<file path="src/rtl/operand_issuer_if.sv">
// Handshake and data bundle between the operand producer, the operand issuer
// and the multiplier control machine.
interface operand_issuer_if #(
    parameter int WIDTH = 32,
    parameter int DEPTH = 4
);
    logic                   iWr_En;
    logic [WIDTH-1:0]       iData_A;
    logic [WIDTH-1:0]       iData_B;
    logic                   oFull;
    logic [$clog2(DEPTH):0] oCount;
    logic [WIDTH-1:0]       oData_A;
    logic [WIDTH-1:0]       oData_B;
    logic                   oValid_Data;
    logic                   iDone;
    logic                   oAck;
    logic                   oBusy;
    logic                   oOverflow;
    logic                   oTimeout;
    logic                   iClr_Err;

    modport master (
        output iWr_En, iData_A, iData_B, iDone, iClr_Err,
        input  oFull, oCount, oData_A, oData_B, oValid_Data, oAck, oBusy,
               oOverflow, oTimeout
    );

    modport slave (
        input  iWr_En, iData_A, iData_B, iDone, iClr_Err,
        output oFull, oCount, oData_A, oData_B, oValid_Data, oAck, oBusy,
               oOverflow, oTimeout
    );
endinterface

</file>
<file path="src/rtl/operand_issuer.sv">
// Operand-pair FIFO feeding a multiplier control machine through an
// ISSUE/WAIT/ACK handshake with a bounded wait and sticky error flags.
module operand_issuer #(
    parameter int WIDTH   = 32,
    parameter int DEPTH   = 4,
    parameter int TIMEOUT = 80
) (
    input  logic            Clock,
    input  logic            Reset,
    operand_issuer_if.slave bus
);
    localparam int AW = $clog2(DEPTH);
    localparam int CW = AW + 1;
    localparam int TW = $clog2(TIMEOUT);

    typedef enum logic [1:0] {
        IDLE  = 2'd0,
        ISSUE = 2'd1,
        WAIT  = 2'd2,
        ACK   = 2'd3
    } state_t;

    state_t             state_r;
    logic [2*WIDTH-1:0] mem_r [DEPTH];
    logic [AW-1:0]      head_r;
    logic [AW-1:0]      tail_r;
    logic [CW-1:0]      count_r;
    logic [CW-1:0]      count_next_s;
    logic               full_r;
    logic [TW-1:0]      wait_cnt_r;
    logic [WIDTH-1:0]   data_a_r;
    logic [WIDTH-1:0]   data_b_r;
    logic               valid_r;
    logic               ack_r;
    logic               busy_r;
    logic               overflow_r;
    logic               timeout_r;
    logic               push_s;
    logic               pop_s;
    logic               overflow_set_s;
    logic               timeout_set_s;

    // Fullness is judged on the registered flag, so a push in a pop cycle on a full FIFO is dropped.
    assign push_s         = bus.iWr_En & ~full_r;
    assign overflow_set_s = bus.iWr_En & full_r;
    assign pop_s          = (state_r == IDLE) && (count_r != {CW{1'b0}});
    assign timeout_set_s  = (state_r == WAIT) && !bus.iDone &&
                            (wait_cnt_r == TW'(TIMEOUT - 1));

    // Next occupancy from the push/pop pair of this cycle.
    always_comb begin
        count_next_s = count_r;
        case ({push_s, pop_s})
            2'b10:   count_next_s = count_r + CW'(1);
            2'b01:   count_next_s = count_r - CW'(1);
            default: count_next_s = count_r;
        endcase
    end

    // FIFO storage; contents are don't-care until written.
    always_ff @(posedge Clock) begin
        if (push_s) begin
            mem_r[tail_r] <= {bus.iData_A, bus.iData_B};
        end
    end

    // FIFO pointers, occupancy and full flag.
    always_ff @(posedge Clock or negedge Reset) begin
        if (!Reset) begin
            head_r  <= {AW{1'b0}};
            tail_r  <= {AW{1'b0}};
            count_r <= {CW{1'b0}};
            full_r  <= 1'b0;
        end else begin
            if (push_s) begin
                tail_r <= tail_r + AW'(1);
            end
            if (pop_s) begin
                head_r <= head_r + AW'(1);
            end
            count_r <= count_next_s;
            full_r  <= (count_next_s == CW'(DEPTH));
        end
    end

    // Issue FSM with state-decoded strobes held in registers.
    always_ff @(posedge Clock or negedge Reset) begin
        if (!Reset) begin
            state_r    <= IDLE;
            wait_cnt_r <= {TW{1'b0}};
            data_a_r   <= {WIDTH{1'b0}};
            data_b_r   <= {WIDTH{1'b0}};
            valid_r    <= 1'b0;
            ack_r      <= 1'b0;
            busy_r     <= 1'b0;
        end else begin
            case (state_r)
                IDLE: begin
                    ack_r <= 1'b0;
                    if (pop_s) begin
                        {data_a_r, data_b_r} <= mem_r[head_r];
                        state_r <= ISSUE;
                        valid_r <= 1'b1;
                        busy_r  <= 1'b1;
                    end else begin
                        state_r <= IDLE;
                        valid_r <= 1'b0;
                        busy_r  <= 1'b0;
                    end
                end
                ISSUE: begin
                    wait_cnt_r <= {TW{1'b0}};
                    state_r    <= WAIT;
                    valid_r    <= 1'b0;
                    ack_r      <= 1'b0;
                    busy_r     <= 1'b1;
                end
                WAIT: begin
                    wait_cnt_r <= wait_cnt_r + TW'(1);
                    valid_r    <= 1'b0;
                    busy_r     <= 1'b1;
                    // iDone takes precedence over the timeout in the same cycle.
                    if (bus.iDone || timeout_set_s) begin
                        state_r <= ACK;
                        ack_r   <= 1'b1;
                    end else begin
                        state_r <= WAIT;
                        ack_r   <= 1'b0;
                    end
                end
                ACK: begin
                    state_r <= IDLE;
                    valid_r <= 1'b0;
                    ack_r   <= 1'b0;
                    busy_r  <= 1'b0;
                end
                default: begin
                    state_r <= IDLE;
                    valid_r <= 1'b0;
                    ack_r   <= 1'b0;
                    busy_r  <= 1'b0;
                end
            endcase
        end
    end

    // Sticky error flags; a clear wins over a same-cycle set.
    always_ff @(posedge Clock or negedge Reset) begin
        if (!Reset) begin
            overflow_r <= 1'b0;
            timeout_r  <= 1'b0;
        end else if (bus.iClr_Err) begin
            overflow_r <= 1'b0;
            timeout_r  <= 1'b0;
        end else begin
            if (overflow_set_s) begin
                overflow_r <= 1'b1;
            end
            if (timeout_set_s) begin
                timeout_r <= 1'b1;
            end
        end
    end

    assign bus.oFull       = full_r;
    assign bus.oCount      = count_r;
    assign bus.oData_A     = data_a_r;
    assign bus.oData_B     = data_b_r;
    assign bus.oValid_Data = valid_r;
    assign bus.oAck        = ack_r;
    assign bus.oBusy       = busy_r;
    assign bus.oOverflow   = overflow_r;
    assign bus.oTimeout    = timeout_r;
endmodule

</file>
<file path="src/flat_wrapper.sv">
// flat-port wrapper written by rule: the top's interface ports become plain ports
module operand_issuer_flat 
#(
    parameter int WIDTH   = 32,
    parameter int DEPTH   = 4,
    parameter int TIMEOUT = 80
)
  (Clock, Reset, bus_iWr_En, bus_iData_A, bus_iData_B, bus_iDone, bus_iClr_Err, bus_oFull, bus_oCount, bus_oData_A, bus_oData_B, bus_oValid_Data, bus_oAck, bus_oBusy, bus_oOverflow, bus_oTimeout);
  operand_issuer_if #(.WIDTH(WIDTH), .DEPTH(DEPTH)) bus_i ();
  input  logic Clock;
  input  logic Reset;
  input wire logic [$bits(bus_i.iWr_En)-1:0] bus_iWr_En;
  input wire logic [$bits(bus_i.iData_A)-1:0] bus_iData_A;
  input wire logic [$bits(bus_i.iData_B)-1:0] bus_iData_B;
  input wire logic [$bits(bus_i.iDone)-1:0] bus_iDone;
  input wire logic [$bits(bus_i.iClr_Err)-1:0] bus_iClr_Err;
  output wire logic [$bits(bus_i.oFull)-1:0] bus_oFull;
  output wire logic [$bits(bus_i.oCount)-1:0] bus_oCount;
  output wire logic [$bits(bus_i.oData_A)-1:0] bus_oData_A;
  output wire logic [$bits(bus_i.oData_B)-1:0] bus_oData_B;
  output wire logic [$bits(bus_i.oValid_Data)-1:0] bus_oValid_Data;
  output wire logic [$bits(bus_i.oAck)-1:0] bus_oAck;
  output wire logic [$bits(bus_i.oBusy)-1:0] bus_oBusy;
  output wire logic [$bits(bus_i.oOverflow)-1:0] bus_oOverflow;
  output wire logic [$bits(bus_i.oTimeout)-1:0] bus_oTimeout;
  assign bus_i.iWr_En = bus_iWr_En;
  assign bus_i.iData_A = bus_iData_A;
  assign bus_i.iData_B = bus_iData_B;
  assign bus_i.iDone = bus_iDone;
  assign bus_i.iClr_Err = bus_iClr_Err;
  assign bus_oFull = bus_i.oFull;
  assign bus_oCount = bus_i.oCount;
  assign bus_oData_A = bus_i.oData_A;
  assign bus_oData_B = bus_i.oData_B;
  assign bus_oValid_Data = bus_i.oValid_Data;
  assign bus_oAck = bus_i.oAck;
  assign bus_oBusy = bus_i.oBusy;
  assign bus_oOverflow = bus_i.oOverflow;
  assign bus_oTimeout = bus_i.oTimeout;
  operand_issuer #(.WIDTH(WIDTH), .DEPTH(DEPTH), .TIMEOUT(TIMEOUT)) u_core (.Clock(Clock), .Reset(Reset), .bus(bus_i));
endmodule
</file>
<file path="config.mk">
export PLATFORM = asap7
export DESIGN_NAME = operand_issuer_flat
export DESIGN_NICKNAME = d
export VERILOG_FILES = /design/src/rtl/operand_issuer_if.sv /design/src/rtl/operand_issuer.sv /design/src/flat_wrapper.sv
export SDC_FILE = /design/constraint.sdc
export NUM_CORES = 1
export LEC_CHECK = 0
export BUFFER_PORTS_ARGS = -buffer_cell BUFx3_ASAP7_75t_R
export CAP_MARGIN = 20
export CORE_MARGIN = 1.5
export CORE_UTILIZATION = 50
export CORNER = TC
export CTS_CLUSTER_DIAMETER = 25
export CTS_CLUSTER_SIZE = 16
export DETAILED_ROUTE_END_ITERATION = 16
export GPL_TIMING_DRIVEN = 1
export PLACE_DENSITY = 0.7
export SLEW_MARGIN = 20
export SYNTH_ARGS = -nofsm -noshare
export SYNTH_HDL_FRONTEND = slang
export SYNTH_SLANG_ARGS = --single-unit
export TNS_END_PERCENT = 10
</file>
<file path="constraint.sdc">
# times in ps, capacitances in fF
create_clock -name Clock -period 337 [get_ports Clock]
set_input_delay 16.85 -clock Clock [delete_from_list [all_inputs] [get_ports Clock]]
set_output_delay 16.85 -clock Clock [all_outputs]
set_load 2 [all_outputs]
</file>
* After elaboration in Yosys (flattened, before gate mapping)
Memories as Yosys holds them, arrays and structs flattened. A register that Yosys moved wholly into a read port is not among the register bits.
Index checks and enable logic that the tools add are counted.
Widths: inputs -> output; s select.
** Word-level totals
- Flip-flop bits (word level) :: 22
- Memory bits (writable) :: 256
- Word-level logic and storage cells :: 58
- Memories :: 1
- Input bits :: 69
- Output and inout bits :: 73
** Memories
- u_core.mem_r :: depth 4, bits a word 64, read ports 1, clocked after memory_dff 1, wr ports 1, line operand_issuer.sv:24 : logic [2*WIDTH-1:0] mem_r [DEPTH];
** Operators by class
- $add $sub $neg :: 5
- Bitwise logic cells :: 3
- Mux-type cells :: 16
- Reductions and logical operators :: 15
- Equality and inequality tests :: 7
** Operator list (number)
- $pmux 7 s2 :: 1
- $mux 1 :: 10
- $pmux 2 s4 :: 1
- $add 7x1->7 const B :: 1
- $eq 7x7->1 const B :: 1
- $eq 2x2->1 const B :: 3
- $pmux 3 s2 :: 1
- $reduce_bool 2->1 :: 3
- $reduce_or 3->1 :: 2
- $add 2x1->2 const B :: 2
- $eq 2x1->1 const B :: 2
- $pmux 1 s2 :: 2
- $add 3x1->3 const B :: 1
- $eq 3x3->1 const B :: 1
- $logic_and 1x1->1 :: 3
- $pmux 1 s3 :: 1
- $reduce_bool 3->1 :: 1
- $sub 3x1->3 const B :: 1
- $and 1x1->1 :: 2
- $logic_not 1->1 :: 2
- $logic_not 2->1 :: 1
- $reduce_and 2->1 :: 1
- $reduce_or 2->1 :: 1
- $logic_or 1x1->1 :: 1
- $not 1->1 :: 1

* Logic depth before layout (Yosys ltp)
Gate-level depths: netlist of run 1.
- Depth after elaboration :: 6
- Depth in mapped cells :: 9
- Mapped depth without buffers :: 7

* Least setup slack after synthesis of run 1
OpenSTA, ideal clock, no wires.
- Path type :: register -> register
- From :: register u_core.count_r[0] (netlist: u_core.bus.oCount[0])
- To :: register u_core.full_r (netlist: u_core.bus.oFull)
- Clock period less this slack :: 339.2 ps
- Required time :: 328.5 ps
- Path buffers :: 1
- Arrival time :: 330.7 ps
- Setup time :: 8.5 ps
- Cell stages (with the launch flop) :: 9
- Path slack :: -2.2 ps
- Cell sequence :: DFFASRHQNx1 -> AND2x2 -> AO221x1 -> BUFx2 -> FAx1 -> INVx1 -> OR4x1 -> OA211x2 -> OA211x2
** On the way
- Longest elaborated chain between the ends :: 5
- Elaborated cells on any way between the ends :: 8
- Classes of those cells :: add/sub (2); eq/ne (3); mux (1); reduce/logical (2)
** RTL lines
- start: declaration :: line operand_issuer.sv:27 : logic [CW-1:0] count_r;
- start signal: assignment :: line operand_issuer.sv:72 : count_r <= {CW{1'b0}};
- start signal: assignment :: line operand_issuer.sv:81 : count_r <= count_next_s;
- parallel branches: the longest is 3 deep, another holds $sub 3x1->3
- $pmux 3 s2 * :: line operand_issuer.sv:53 : case ({push_s, pop_s})
- $eq 3x3->1 * :: line operand_issuer.sv:82 : full_r <= (count_next_s == CW'(DEPTH));
- end signal: assignment :: line operand_issuer.sv:82
- end: declaration :: line operand_issuer.sv:29 : logic full_r;
Every way passes the cells marked *.
A chain may end at the register's enable or synchronous reset.

* Final worst setup path of run 1
- From :: register u_core.full_r (netlist: u_core.bus.oFull)
- To :: memory u_core.mem_r[1][25] in the netlist's numbering
** On the way
- Longest elaborated chain between the ends :: 4
** RTL lines
- $not 1->1 :: line operand_issuer.sv:44 : assign push_s = bus.iWr_En & ~full_r;
- $and 1x1->1 :: line operand_issuer.sv:44
- $mux 1 :: line operand_issuer.sv:62 : if (push_s) begin
- $mux 1 (implied by the code) :: line operand_issuer.sv:63 : mem_r[tail_r] <= {bus.iData_A, bus.iData_B};
- end: declaration :: line operand_issuer.sv:24
No other way between the ends.

==> impl_metrics.env, run 1 <==
export IMPL_grt_pass1_vias=14654
export IMPL_hold_worst_slack_ps=6.32
export IMPL_setup_viol=0
export IMPL_grt_overflow_total=0
export IMPL_rows=77
export IMPL_ctsRootBufferMaster="BUFx4"
export IMPL_dp_hpwl_um=2650
export IMPL_yosysWarnings=1
export IMPL_critPathTopFamily="simple AND/OR/NAND/NOR gates"
export IMPL_numClockSinks=342
export IMPL_grt_pass1_wl_um=7240
export IMPL_hold_viol=0
export IMPL_rrSetupSlack_ps=33
export IMPL_reg2regPathDepth=6
export IMPL_nNetsFinal=2258
export IMPL_final_common_cell="BUFx2"
export IMPL_totalWireLength_um=4620
export IMPL_worstPathMaxFanout=80
export IMPL_vias=15825
export IMPL_crit_end="u_core.mem_r[1][25]"
export IMPL_finalPower_mw=6.42
export IMPL_slew_violations=0
export IMPL_ys_ff_latch=342
export IMPL_fp_dieW_um=23.9
export IMPL_crit_path_end_kind="flip-flop"
export IMPL_dieArea_um2=573
export IMPL_grt_use_total_pct=9.55
export IMPL_initial_core_util_pct=50.4
export IMPL_max_cap_viol_count=0
export IMPL_viasPerCell=6.71
export IMPL_leakagePower_nw=208
export IMPL_antenna_left=0
export IMPL_wl_per_cell_um=1.96
export IMPL_antenna_cells=0
export IMPL_synth_top_area_share_pct=34.1
export IMPL_grt_max_degree=114
export IMPL_drive_gt1_share_pct=37.4
export IMPL_yosysTopAreaCell="DFFHQNx1"
export IMPL_syn_area_um2=219
export IMPL_first_pass_iters=4
export IMPL_post_route_period_util_pct=90.1
export IMPL_startpoint="u_core.bus.oFull"
export IMPL_clock_path_buffers=3
export IMPL_timing_rr_end="u_core.mem_r[1][25]"
export IMPL_cts_tree="done"
export IMPL_io_pins=142
export IMPL_port_buffers=141
export IMPL_cts_setup_buffers=0
export IMPL_ys_top_cells_by_area="DFFHQNx1 (34%), DFFASRHQNx1 (15%), AO21x1 (11%)"
export IMPL_clkTransAtPathRegs_ps=21
export IMPL_core_um2=434
export IMPL_clkLatencyLatePin_ps=102
export IMPL_worstMarginPinSlew_ps=149
export IMPL_arrival_ps=400
export IMPL_die_h_um=23.9
export IMPL_reg2reg_from="u_core.bus.oFull"
export IMPL_hold_class="input port to flip-flop"
export IMPL_cts_buffers=25
export IMPL_drcViolationCount=0
export IMPL_cp_cell_sequence="AND2x4, AND3x1, BUFx10, NOR2x1, AO21x1, BUFx2"
export IMPL_critPathRequiredTime_ps=433
export IMPL_syn2layout_area_growth_pct=21.7
export IMPL_run_status="finished, final reports clean"
export IMPL_htreeDepth=1
export IMPL_fin_skew_ps=8.52
export IMPL_crit_path_top_delay_cell="DFFASRHQNx1"
export IMPL_setup_tns_final_ps=0
export IMPL_fmax_mhz=3290
export IMPL_max_stage_delay_ps=74
export IMPL_period_minus_slack_ps=304
export IMPL_synth_area_per_cell_um2=0.133
export IMPL_power_density_nw_per_um2=24100
export IMPL_drtIter0Drc=386
export IMPL_synth_cell_types=33
export IMPL_yosysSeqAreaShare_pct=49.0
export IMPL_crit_path_start_kind="flip-flop"
export IMPL_worstSetupPathType="flip-flop to flip-flop"
export IMPL_rsz0062_at_grt="false"
export IMPL_ir_worst_vdd_uv=9200
export IMPL_maxSlewHeadroom_pct=53.3
export IMPL_cp_num_buf_inv=2
export IMPL_final_cell_mix="BUFx2 (385), AO21x1 (266), DFFHQNx1 (256)"
export IMPL_hp_start="bus_iData_A[28]"
export IMPL_crit_cells=6
export IMPL_synthCells=1645
export IMPL_place_gp_congestion=0.536
==> synthesized netlist by cell type (all sizes together) <==
cell type and count:
AND2 74, AND3 56, AND4 3, AO21 266
AO221 48, AO32 4, AOI211 1, BUF 115
DFFASRHQN 86, DFFHQN 256, FA 1, INV 216
NAND2 136, NAND3 1, NOR2 193, NOR3 1
OA21 112, OA211 39, OAI21 2, OR2 2
OR3 22, OR4 4, TIEHI 1, XNOR2 4
XOR2 2
==> logic make-up after synthesis <==
kind of cell	count (synthesis)	synth area share, %
AOI/OAI and AO/OA	472	21.5
xor gates and xnor gates	6	0.439
adders and majority gates	1	0.0932
buffers and inverters	331	9.13
DFF	342	49.0
other	1	0.0200
and+or+nand+nor	492	19.8
==> report_power, final <==
group          internal [mW]  total [mW]  leakage, nW  switching, mW
registers               2.25        2.61         73.6          0.358
clock network          0.284       0.666         6.92          0.382
logic                   1.68        3.14          128           1.46
total                   4.21        6.42          208           2.20
==> metrics by stage <==
step / std cells / util, % / setup WS (ps) / instance area, µm²
after floorplan: 1730 / - / 3.24 / 223
after global placement: 1943 / 53.7 / 51.1 / 233
after detailed placement: 1943 / 53.7 / 46.0 / 233
after CTS: 2337 / 60.9 / 42.4 / 265
after global routing: 2357 / 61.3 / 24.5 / 267
final: 2357 / 61.3 / 33.5 / 267
==> cell type report <==
class | instances | area (µm²)
Fill cell | 2235 | 168
Sequential cell | 342 | 107
Multi-Input combinational cell | 971 | 91.8
Timing Repair Buffer | 546 | 44.3
Inverter | 216 | 9.49
Clock buffer | 40 | 5.25
Tap cell | 154 | 4.49
Tie cell | 86 | 3.76
Clock inverter | 2 | 0.219
==> state kept, by name (all words and copies together), names as in the netlist <==
| register | flops |
|---|---|
| u_core.tail_r | 2 |
| u_core.bus.oData_A | 32 |
| u_core.bus.oCount | 3 |
| u_core.head_r | 2 |
| u_core.bus.oAck | 1 |
| u_core.mem_r | 256 |
| u_core.bus.oTimeout | 1 |
| u_core.wait_cnt_r | 7 |
| u_core.bus.oValid_Data | 1 |
| u_core.bus.oOverflow | 1 |
| u_core.state_r | 2 |
| u_core.bus.oFull | 1 |
| u_core.bus.oBusy | 1 |
| u_core.bus.oData_B | 32 |
==> per-layer routing <==
| metal | GRT usage [%] | vias up | wire length (µm) |
|---|---|---|---|
| M1 | - | 6324 | - |
| M7 | 0 | - | 0 |
| M4 | 2.12 | 110 | 435 |
| M2 | 23.0 | 8629 | 1830 |
| M3 | 19.9 | 762 | 2240 |
| M6 | 0 | 0 | 0 |
| M5 | 1.47 | 0 | 110 |
==> worst reg2reg max path: stages, from the launching register on <==
cell and delay (ps):
DFFASRHQNx1 74, AND2x4 34, AND3x1 38, BUFx10 40, NOR2x1 66, AO21x1 27
BUFx2 20
==> how the worst min path moves through the flow <==
stage	slack [ps]	cells after the start	to
after floorplan	-4	0	u_core.bus.oAck
after global placement	44	2	u_core.mem_r[0][16]
after detailed placement	44	2	u_core.mem_r[0][16]
after CTS	0.1	6	u_core.mem_r[0][33]
after global routing	0.1	6	u_core.mem_r[2][37]
final	6	6	u_core.mem_r[2][60]
==> what timing repair did <==
action,in CTS,in global routing
hold endpoints to repair,330,29
gates resized for setup,0,0
hold buffers,352,18
Power figures use the tool's default switching activity.
==> inputs of run 2 (changes only) <==
--- a/config.mk
+++ b/config.mk
@@ -15,7 +15,6 @@
 export DETAILED_ROUTE_END_ITERATION = 16
 export GPL_TIMING_DRIVEN = 1
 export PLACE_DENSITY = 0.7
-export SLEW_MARGIN = 20
 export SYNTH_ARGS = -nofsm -noshare
 export SYNTH_HDL_FRONTEND = slang
 export SYNTH_SLANG_ARGS = --single-unit
==> constraint.sdc (replaced) <==
# times in ps, capacitances in fF
create_clock -name Clock -period 275 [get_ports Clock]
set_input_delay 13.75 -clock Clock [delete_from_list [all_inputs] [get_ports Clock]]
set_output_delay 13.75 -clock Clock [all_outputs]
set_load 2 [all_outputs]
==> run 2 against run 1 <==
Compared with the run above: the flow now finishes with violations (setup timing); via count shrank 0.47%; wire length rose by 0.22%; sequential share of layout area down 0.19 points; power increased by 22%; design area grew 0.47%; global-route usage hardly changed; largest cell class unchanged; highest routed layer unchanged.
==> impl_metrics.env, run 2 (synthesized netlist as in run 1, its figures left out) <==
export IMPL_run_status="complete, but fails checks"
export IMPL_violations="setup timing"
export IMPL_clkLatencyLatePin_ps=101
export IMPL_vias=15751
export IMPL_arrival_ps=380
export IMPL_crit_path_top_delay_cell="DFFASRHQNx1"
export IMPL_port_buffers=141
export IMPL_cp_cell_sequence="AND2x2, AO221x1, FAx1, BUFx3, OR4x1, OA211x2, OA211x2"
export IMPL_wl_m4_um=441
export IMPL_cts_tree="done"
export IMPL_hp_start="bus_iData_A[25]"
export IMPL_cp_num_buf_inv=1
export IMPL_finalPower_mw=7.83
export IMPL_setup_slack_ps=-9.38
export IMPL_switching_share_pct=34.3
export IMPL_hold_class="input port to flip-flop"
export IMPL_dp_hpwl_um=2790
export IMPL_reg2reg_from="u_core.bus.oCount[1]"
export IMPL_period_minus_slack_ps=284
export IMPL_htreeDepth=1
export IMPL_grt_pass1_wl_um=7210
export IMPL_setup_tns_final_ps=-27.7
export IMPL_place_gp_congestion=0.547
export IMPL_drive_gt1_share_pct=37.4
export IMPL_clkTransAtPathRegs_ps=21
export IMPL_crit_path_end_kind="flip-flop"
export IMPL_critPathMostFrequentCell="OA211x2"
export IMPL_antenna_left=0
export IMPL_wl_m3_um=2220
export IMPL_io_pins=142
export IMPL_critPathRequiredTime_ps=370
export IMPL_core_um2=434
export IMPL_drtIter0Drc=418
export IMPL_first_pass_iters=4
export IMPL_max_cap_viol_count=0
export IMPL_startpoint="u_core.bus.oCount[1]"
export IMPL_maxSlewHeadroom_pct=35.0
export IMPL_final_util_pct=61.6
export IMPL_grt_use_total_pct=9.57
export IMPL_totalWireLength_um=4630
export IMPL_initial_core_util_pct=50.4
export IMPL_drcViolationCount=0
export IMPL_crit_path_start_kind="flip-flop"
export IMPL_die_h_um=23.9
export IMPL_worstMarginPinSlew_ps=208
export IMPL_wl_m2_um=1840
export IMPL_ctsRootBufferMaster="BUFx4"
export IMPL_regArea_um2=107
export IMPL_viasPerCell=6.71
export IMPL_max_stage_delay_ps=61
export IMPL_power_switching_mw=2.69
export IMPL_grt_max_degree=85
export IMPL_slew_violations=0
export IMPL_wl_per_cell_um=1.97
export IMPL_fin_skew_ps=8.70
export IMPL_top_register="u_core.mem_r"
export IMPL_leakagePower_nw=213
export IMPL_fmax_mhz=3520
export IMPL_ir_worst_vdd_uv=13300
export IMPL_dieArea_um2=573
export IMPL_largest_reg_flops=256
export IMPL_nNetsFinal=2247
export IMPL_rsz0062_at_grt="true"
export IMPL_worstPathMaxFanout=3
export IMPL_syn2layout_area_growth_pct=22.2
export IMPL_pwr_share_clk_pct=10.6
export IMPL_antenna_cells=0
export IMPL_setup_viol=7
export IMPL_hold_depth=6
export IMPL_final_cell_mix="BUFx2 (356), AO21x1 (266), DFFHQNx1 (256)"
export IMPL_fp_dieW_um=23.9
export IMPL_worstSetupPathType="flip-flop to flip-flop"
export IMPL_power_density_nw_per_um2=29300
export IMPL_hold_worst_slack_ps=5.49
export IMPL_final_common_cell="BUFx2"
export IMPL_n_fill_cell=2290
export IMPL_numClockSinks=342
export IMPL_seq_power_share_pct=40.8
export IMPL_p_comb_share_pct=48.6
export IMPL_grt_overflow_total=0
export IMPL_rrSetupSlack_ps=-9
export IMPL_grt_pass1_vias=14245
export IMPL_multi_input_area_um2=92.1
export IMPL_critPathTopFamily="compound AO/OA/AOI/OAI gates"
export IMPL_hold_viol=0
export IMPL_cts_buffers=25
export IMPL_post_route_period_util_pct=103
export IMPL_timing_rr_end="u_core.bus.oFull"
export IMPL_clock_path_buffers=3
export IMPL_hold_path_end="u_core.mem_r[2][57]"
export IMPL_pre_cts_ws_ps=-10.1
export IMPL_rows=77
export IMPL_power_internal_mw=5.15
export IMPL_reg2regPathDepth=7
## run 2: changes by cell type in the layout (fill, tap and decap cells not counted), sizes merged
cell and change:
BUF -8
## run 2: cell type report
cell class	count	share of cell area [%]
tap	154	1.68
clock buffer	43	2.04
sequential	342	40.1
inverter	216	3.54
tie	86	1.40
clock inverter	2	0.0817
multi-input combinational	971	34.4
timing repair buffer	535	16.8
## run 2: worst max-delay path by stage
stage | endpoint | slack, ps | depth (start not counted)
2_1_floorplan | u_core.bus.oFull | -59 | 8
3_3_place_gp | u_core.bus.oFull | -5 | 7
3_5_place_dp | u_core.bus.oFull | -10 | 7
4_1_cts | u_core.bus.oFull | -10 | 7
5_1_grt | u_core.bus.oFull | -15 | 7
6_report | u_core.bus.oFull | -9 | 7
## run 2: layer usage
metal	part of all wire, %	track usage (%)
M2	40	23.8
M3	48	19.3
M4	9.5	1.83
M5	2.9	1.78
M6	0	0
M7	0	0
## run 2: worst register-to-register path: cells and delay by family, from the launching register on
family	cells	stage delay, ps
DFF	1	61
adders and majority gates	1	25
and+or+nand+nor	2	58
AOI/OAI and AO/OA	3	107
buffers and inverters	1	27
## run 2: power groups by stage
stage          clock (mW)  sequential (mW)  combinational [mW]
3_5_place_dp            0             3.25                3.68
4_1_cts             0.837             3.20                3.79
6_report            0.828             3.20                3.81
2_1_floorplan           0             3.23                3.13
3_3_place_gp            0             3.25                3.64
5_1_grt             0.878             3.24                4.01
## run 2: what timing repair did
action	in CTS	in global routing
gates resized for setup	5	10
endpoints found under the setup margin	46	94
hold buffers	323	15
gates cloned	1	1
endpoints found under the hold margin	330	36
pin swaps	4	3
setup buffers	3	2
## run 2: stage by stage
step	std cells	area [µm²]
CTS	2331	266
global route	2349	268
finish	2349	268
global placement	1959	236
floorplan	1730	223
detailed placement	1959	236
==> inputs of run 3 (changes only) <==
--- a/config.mk
+++ b/config.mk
@@ -7,6 +7,7 @@
 export LEC_CHECK = 0
 export BUFFER_PORTS_ARGS = -buffer_cell BUFx3_ASAP7_75t_R
 export CAP_MARGIN = 20
+export CORE_ASPECT_RATIO = 1.4
 export CORE_MARGIN = 1.5
 export CORE_UTILIZATION = 50
 export CORNER = TC
==> run 3 against run 2 <==
Compared with the run above: the run still ends with setup timing unresolved; maximum frequency decreased by 12%; clock skew rose by 1.7 ps; final cell count decreased by 0.89%; sequential cell count is the same; critical path type unchanged; largest cell class unchanged; largest power group unchanged; highest routed layer unchanged.
==> impl_metrics.env, run 3 (synthesized netlist as in run 1, its figures left out) <==
export IMPL_core_um2=434
export IMPL_viasPerCell=6.69
export IMPL_numClockSinks=342
export IMPL_final_cell_mix="BUFx2 (300), AO21x1 (266), DFFHQNx1 (256)"
export IMPL_io_pins=142
export IMPL_die_h_um=27.8
export IMPL_clkTransAtPathRegs_ps=14
export IMPL_place_area_um2=238
export IMPL_grt_use_total_pct=9.62
export IMPL_ir_worst_vdd_uv=9720
export IMPL_fin_cells=2328
export IMPL_place_gp_congestion=0.549
export IMPL_dpl_cell_count=1997
export IMPL_worstPathMaxFanout=74
export IMPL_setup_tns_final_ps=-889
export IMPL_largest_reg_flops=256
export IMPL_port_buffers=141
export IMPL_final_common_cell="BUFx2"
export IMPL_drtIter0Drc=263
export IMPL_max_cap_viol_count=0
export IMPL_slew_violations=0
export IMPL_nNetsFinal=2202
export IMPL_antenna_cells=0
export IMPL_grt_overflow_total=0
export IMPL_ctsRootBufferMaster="BUFx8"
export IMPL_run_status="complete, but fails checks"
export IMPL_first_pass_iters=4
export IMPL_cp_num_buf_inv=3
export IMPL_clock_path_buffers=3
export IMPL_top_register="u_core.mem_r"
export IMPL_cts_tree="done"
export IMPL_stdcell_area_um2=269
export IMPL_fin_skew_ps=10.4
export IMPL_startpoint="u_core.bus.oFull"
export IMPL_totalWireLength_um=4670
export IMPL_max_stage_delay_ps=60
export IMPL_drive_gt1_share_pct=36.4
export IMPL_hold_viol=0
export IMPL_syn2layout_area_growth_pct=22.9
export IMPL_wl_per_cell_um=2.01
export IMPL_leakagePower_nw=217
export IMPL_dp_hpwl_um=2800
export IMPL_post_route_period_util_pct=118
export IMPL_finalPower_mw=8.25
export IMPL_period_minus_slack_ps=325
export IMPL_fp_dieW_um=20.7
export IMPL_fmax_mhz=3080
export IMPL_hold_class="input port to asynchronous set/reset pin"
export IMPL_htreeDepth=1
export IMPL_grt_pass1_vias=14853
export IMPL_n_fill_cell=2233
export IMPL_worstMarginPinSlew_ps=181
export IMPL_cts_buffers=25
export IMPL_grt_pass1_wl_um=7350
export IMPL_antenna_left=0
export IMPL_critPathTopFamily="simple AND/OR/NAND/NOR gates"
export IMPL_initial_core_util_pct=50.5
export IMPL_arrival_ps=406
export IMPL_power_density_nw_per_um2=30600
export IMPL_drcViolationCount=0
export IMPL_reg2reg_from="u_core.bus.oFull"
export IMPL_pre_cts_ws_ps=-5.67
export IMPL_multi_input_area_um2=92.7
export IMPL_maxSlewHeadroom_pct=43.3
export IMPL_rsz0062_at_grt="true"
export IMPL_critPathRequiredTime_ps=357
export IMPL_grt_max_degree=77
export IMPL_violations="setup timing"
export IMPL_crit_path_top_delay_cell="DFFASRHQNx1"
export IMPL_setup_viol=36
export IMPL_vias=15582
export IMPL_rows=91
export IMPL_regArea_um2=107
export IMPL_dieArea_um2=574
export IMPL_crit_path_end_kind="flip-flop"
export IMPL_setup_slack_ps=-49.6
export IMPL_crit_path_start_kind="flip-flop"
export IMPL_cp_cell_sequence="BUFx3, AND2x4, BUFx4f, AND3x2, BUFx24, NOR2x1, AO21x1"
export IMPL_clkLatencyLatePin_ps=95
export IMPL_worstSetupPathType="flip-flop to flip-flop"
run 3: cell types whose count changed in the layout (fill, tap and decap cells not counted), sizes merged:
cell,before,now
INV,218,217
BUF,578,530
run 3: worst min-delay path: cells and delay by family:
| kind | cells | cell delay [ps] |
|---|---|---|
| buf+inv | 5 | 124 |
run 3: worst paths after layout:
path                       cells after the start                      to  slack [ps]
min                                            5    u_core.bus.oOverflow           6
max                                            7     u_core.mem_r[0][21]         -50
min reg2reg                                    2      u_core.mem_r[3][1]          65
max in group asynchronous                      6  u_core.bus.oData_B[24]         223
max reg2reg                                    7     u_core.mem_r[0][21]         -50
min in group Clock                             7    u_core.bus.oOverflow          10
run 3: layout make-up:
cell class                 instances  area share (%)
tap                              182            1.97
multi-input combinational        971            34.4
tie                               86            1.40
clock inverter                     1          0.0542
inverter                         216            3.53
clock buffer                      40            3.22
sequential                       342            39.8
timing repair buffer             490            15.6
run 3: what timing repair did:
item / CTS / global route
pin swaps: 6 / 3
hold buffers: 285 / 0
setup buffers: 0 / 4
endpoints found under the hold margin: 342 / 0
gates resized for setup: 0 / 25
cloned: 0 / 1
endpoints found under the setup margin: 1 / 127
run 3: per-layer routing:
layer,up-vias,part of all wire [%],global-route usage (%),wire length [µm]
M1,6210,-,-,-
M2,8521,39,22.0,1810
M3,743,50,21.0,2360
M4,108,8.2,1.64,382
M5,0,2.5,1.85,116
M6,0,0,0,0
M7,-,0,0,0
run 3: power breakdown:
group | internal (mW) | total, mW | switching (mW)
clock network | 0.639 | 1.16 | 0.523
logic | 2.06 | 3.86 | 1.80
registers | 2.77 | 3.22 | 0.444
total | 5.48 | 8.25 | 2.77
run 3: per-stage QoR:
| stage | utilization [%] | hold WS [ps] |
|---|---|---|
| after floorplan | - | -7.41 |
| after global routing | 62.1 | 6.08 |
| after global placement | 54.8 | 33.2 |
| after CTS | 61.6 | 5.15 |
| final | 62.1 | 6.37 |
| after detailed placement | 54.8 | 33.1 |
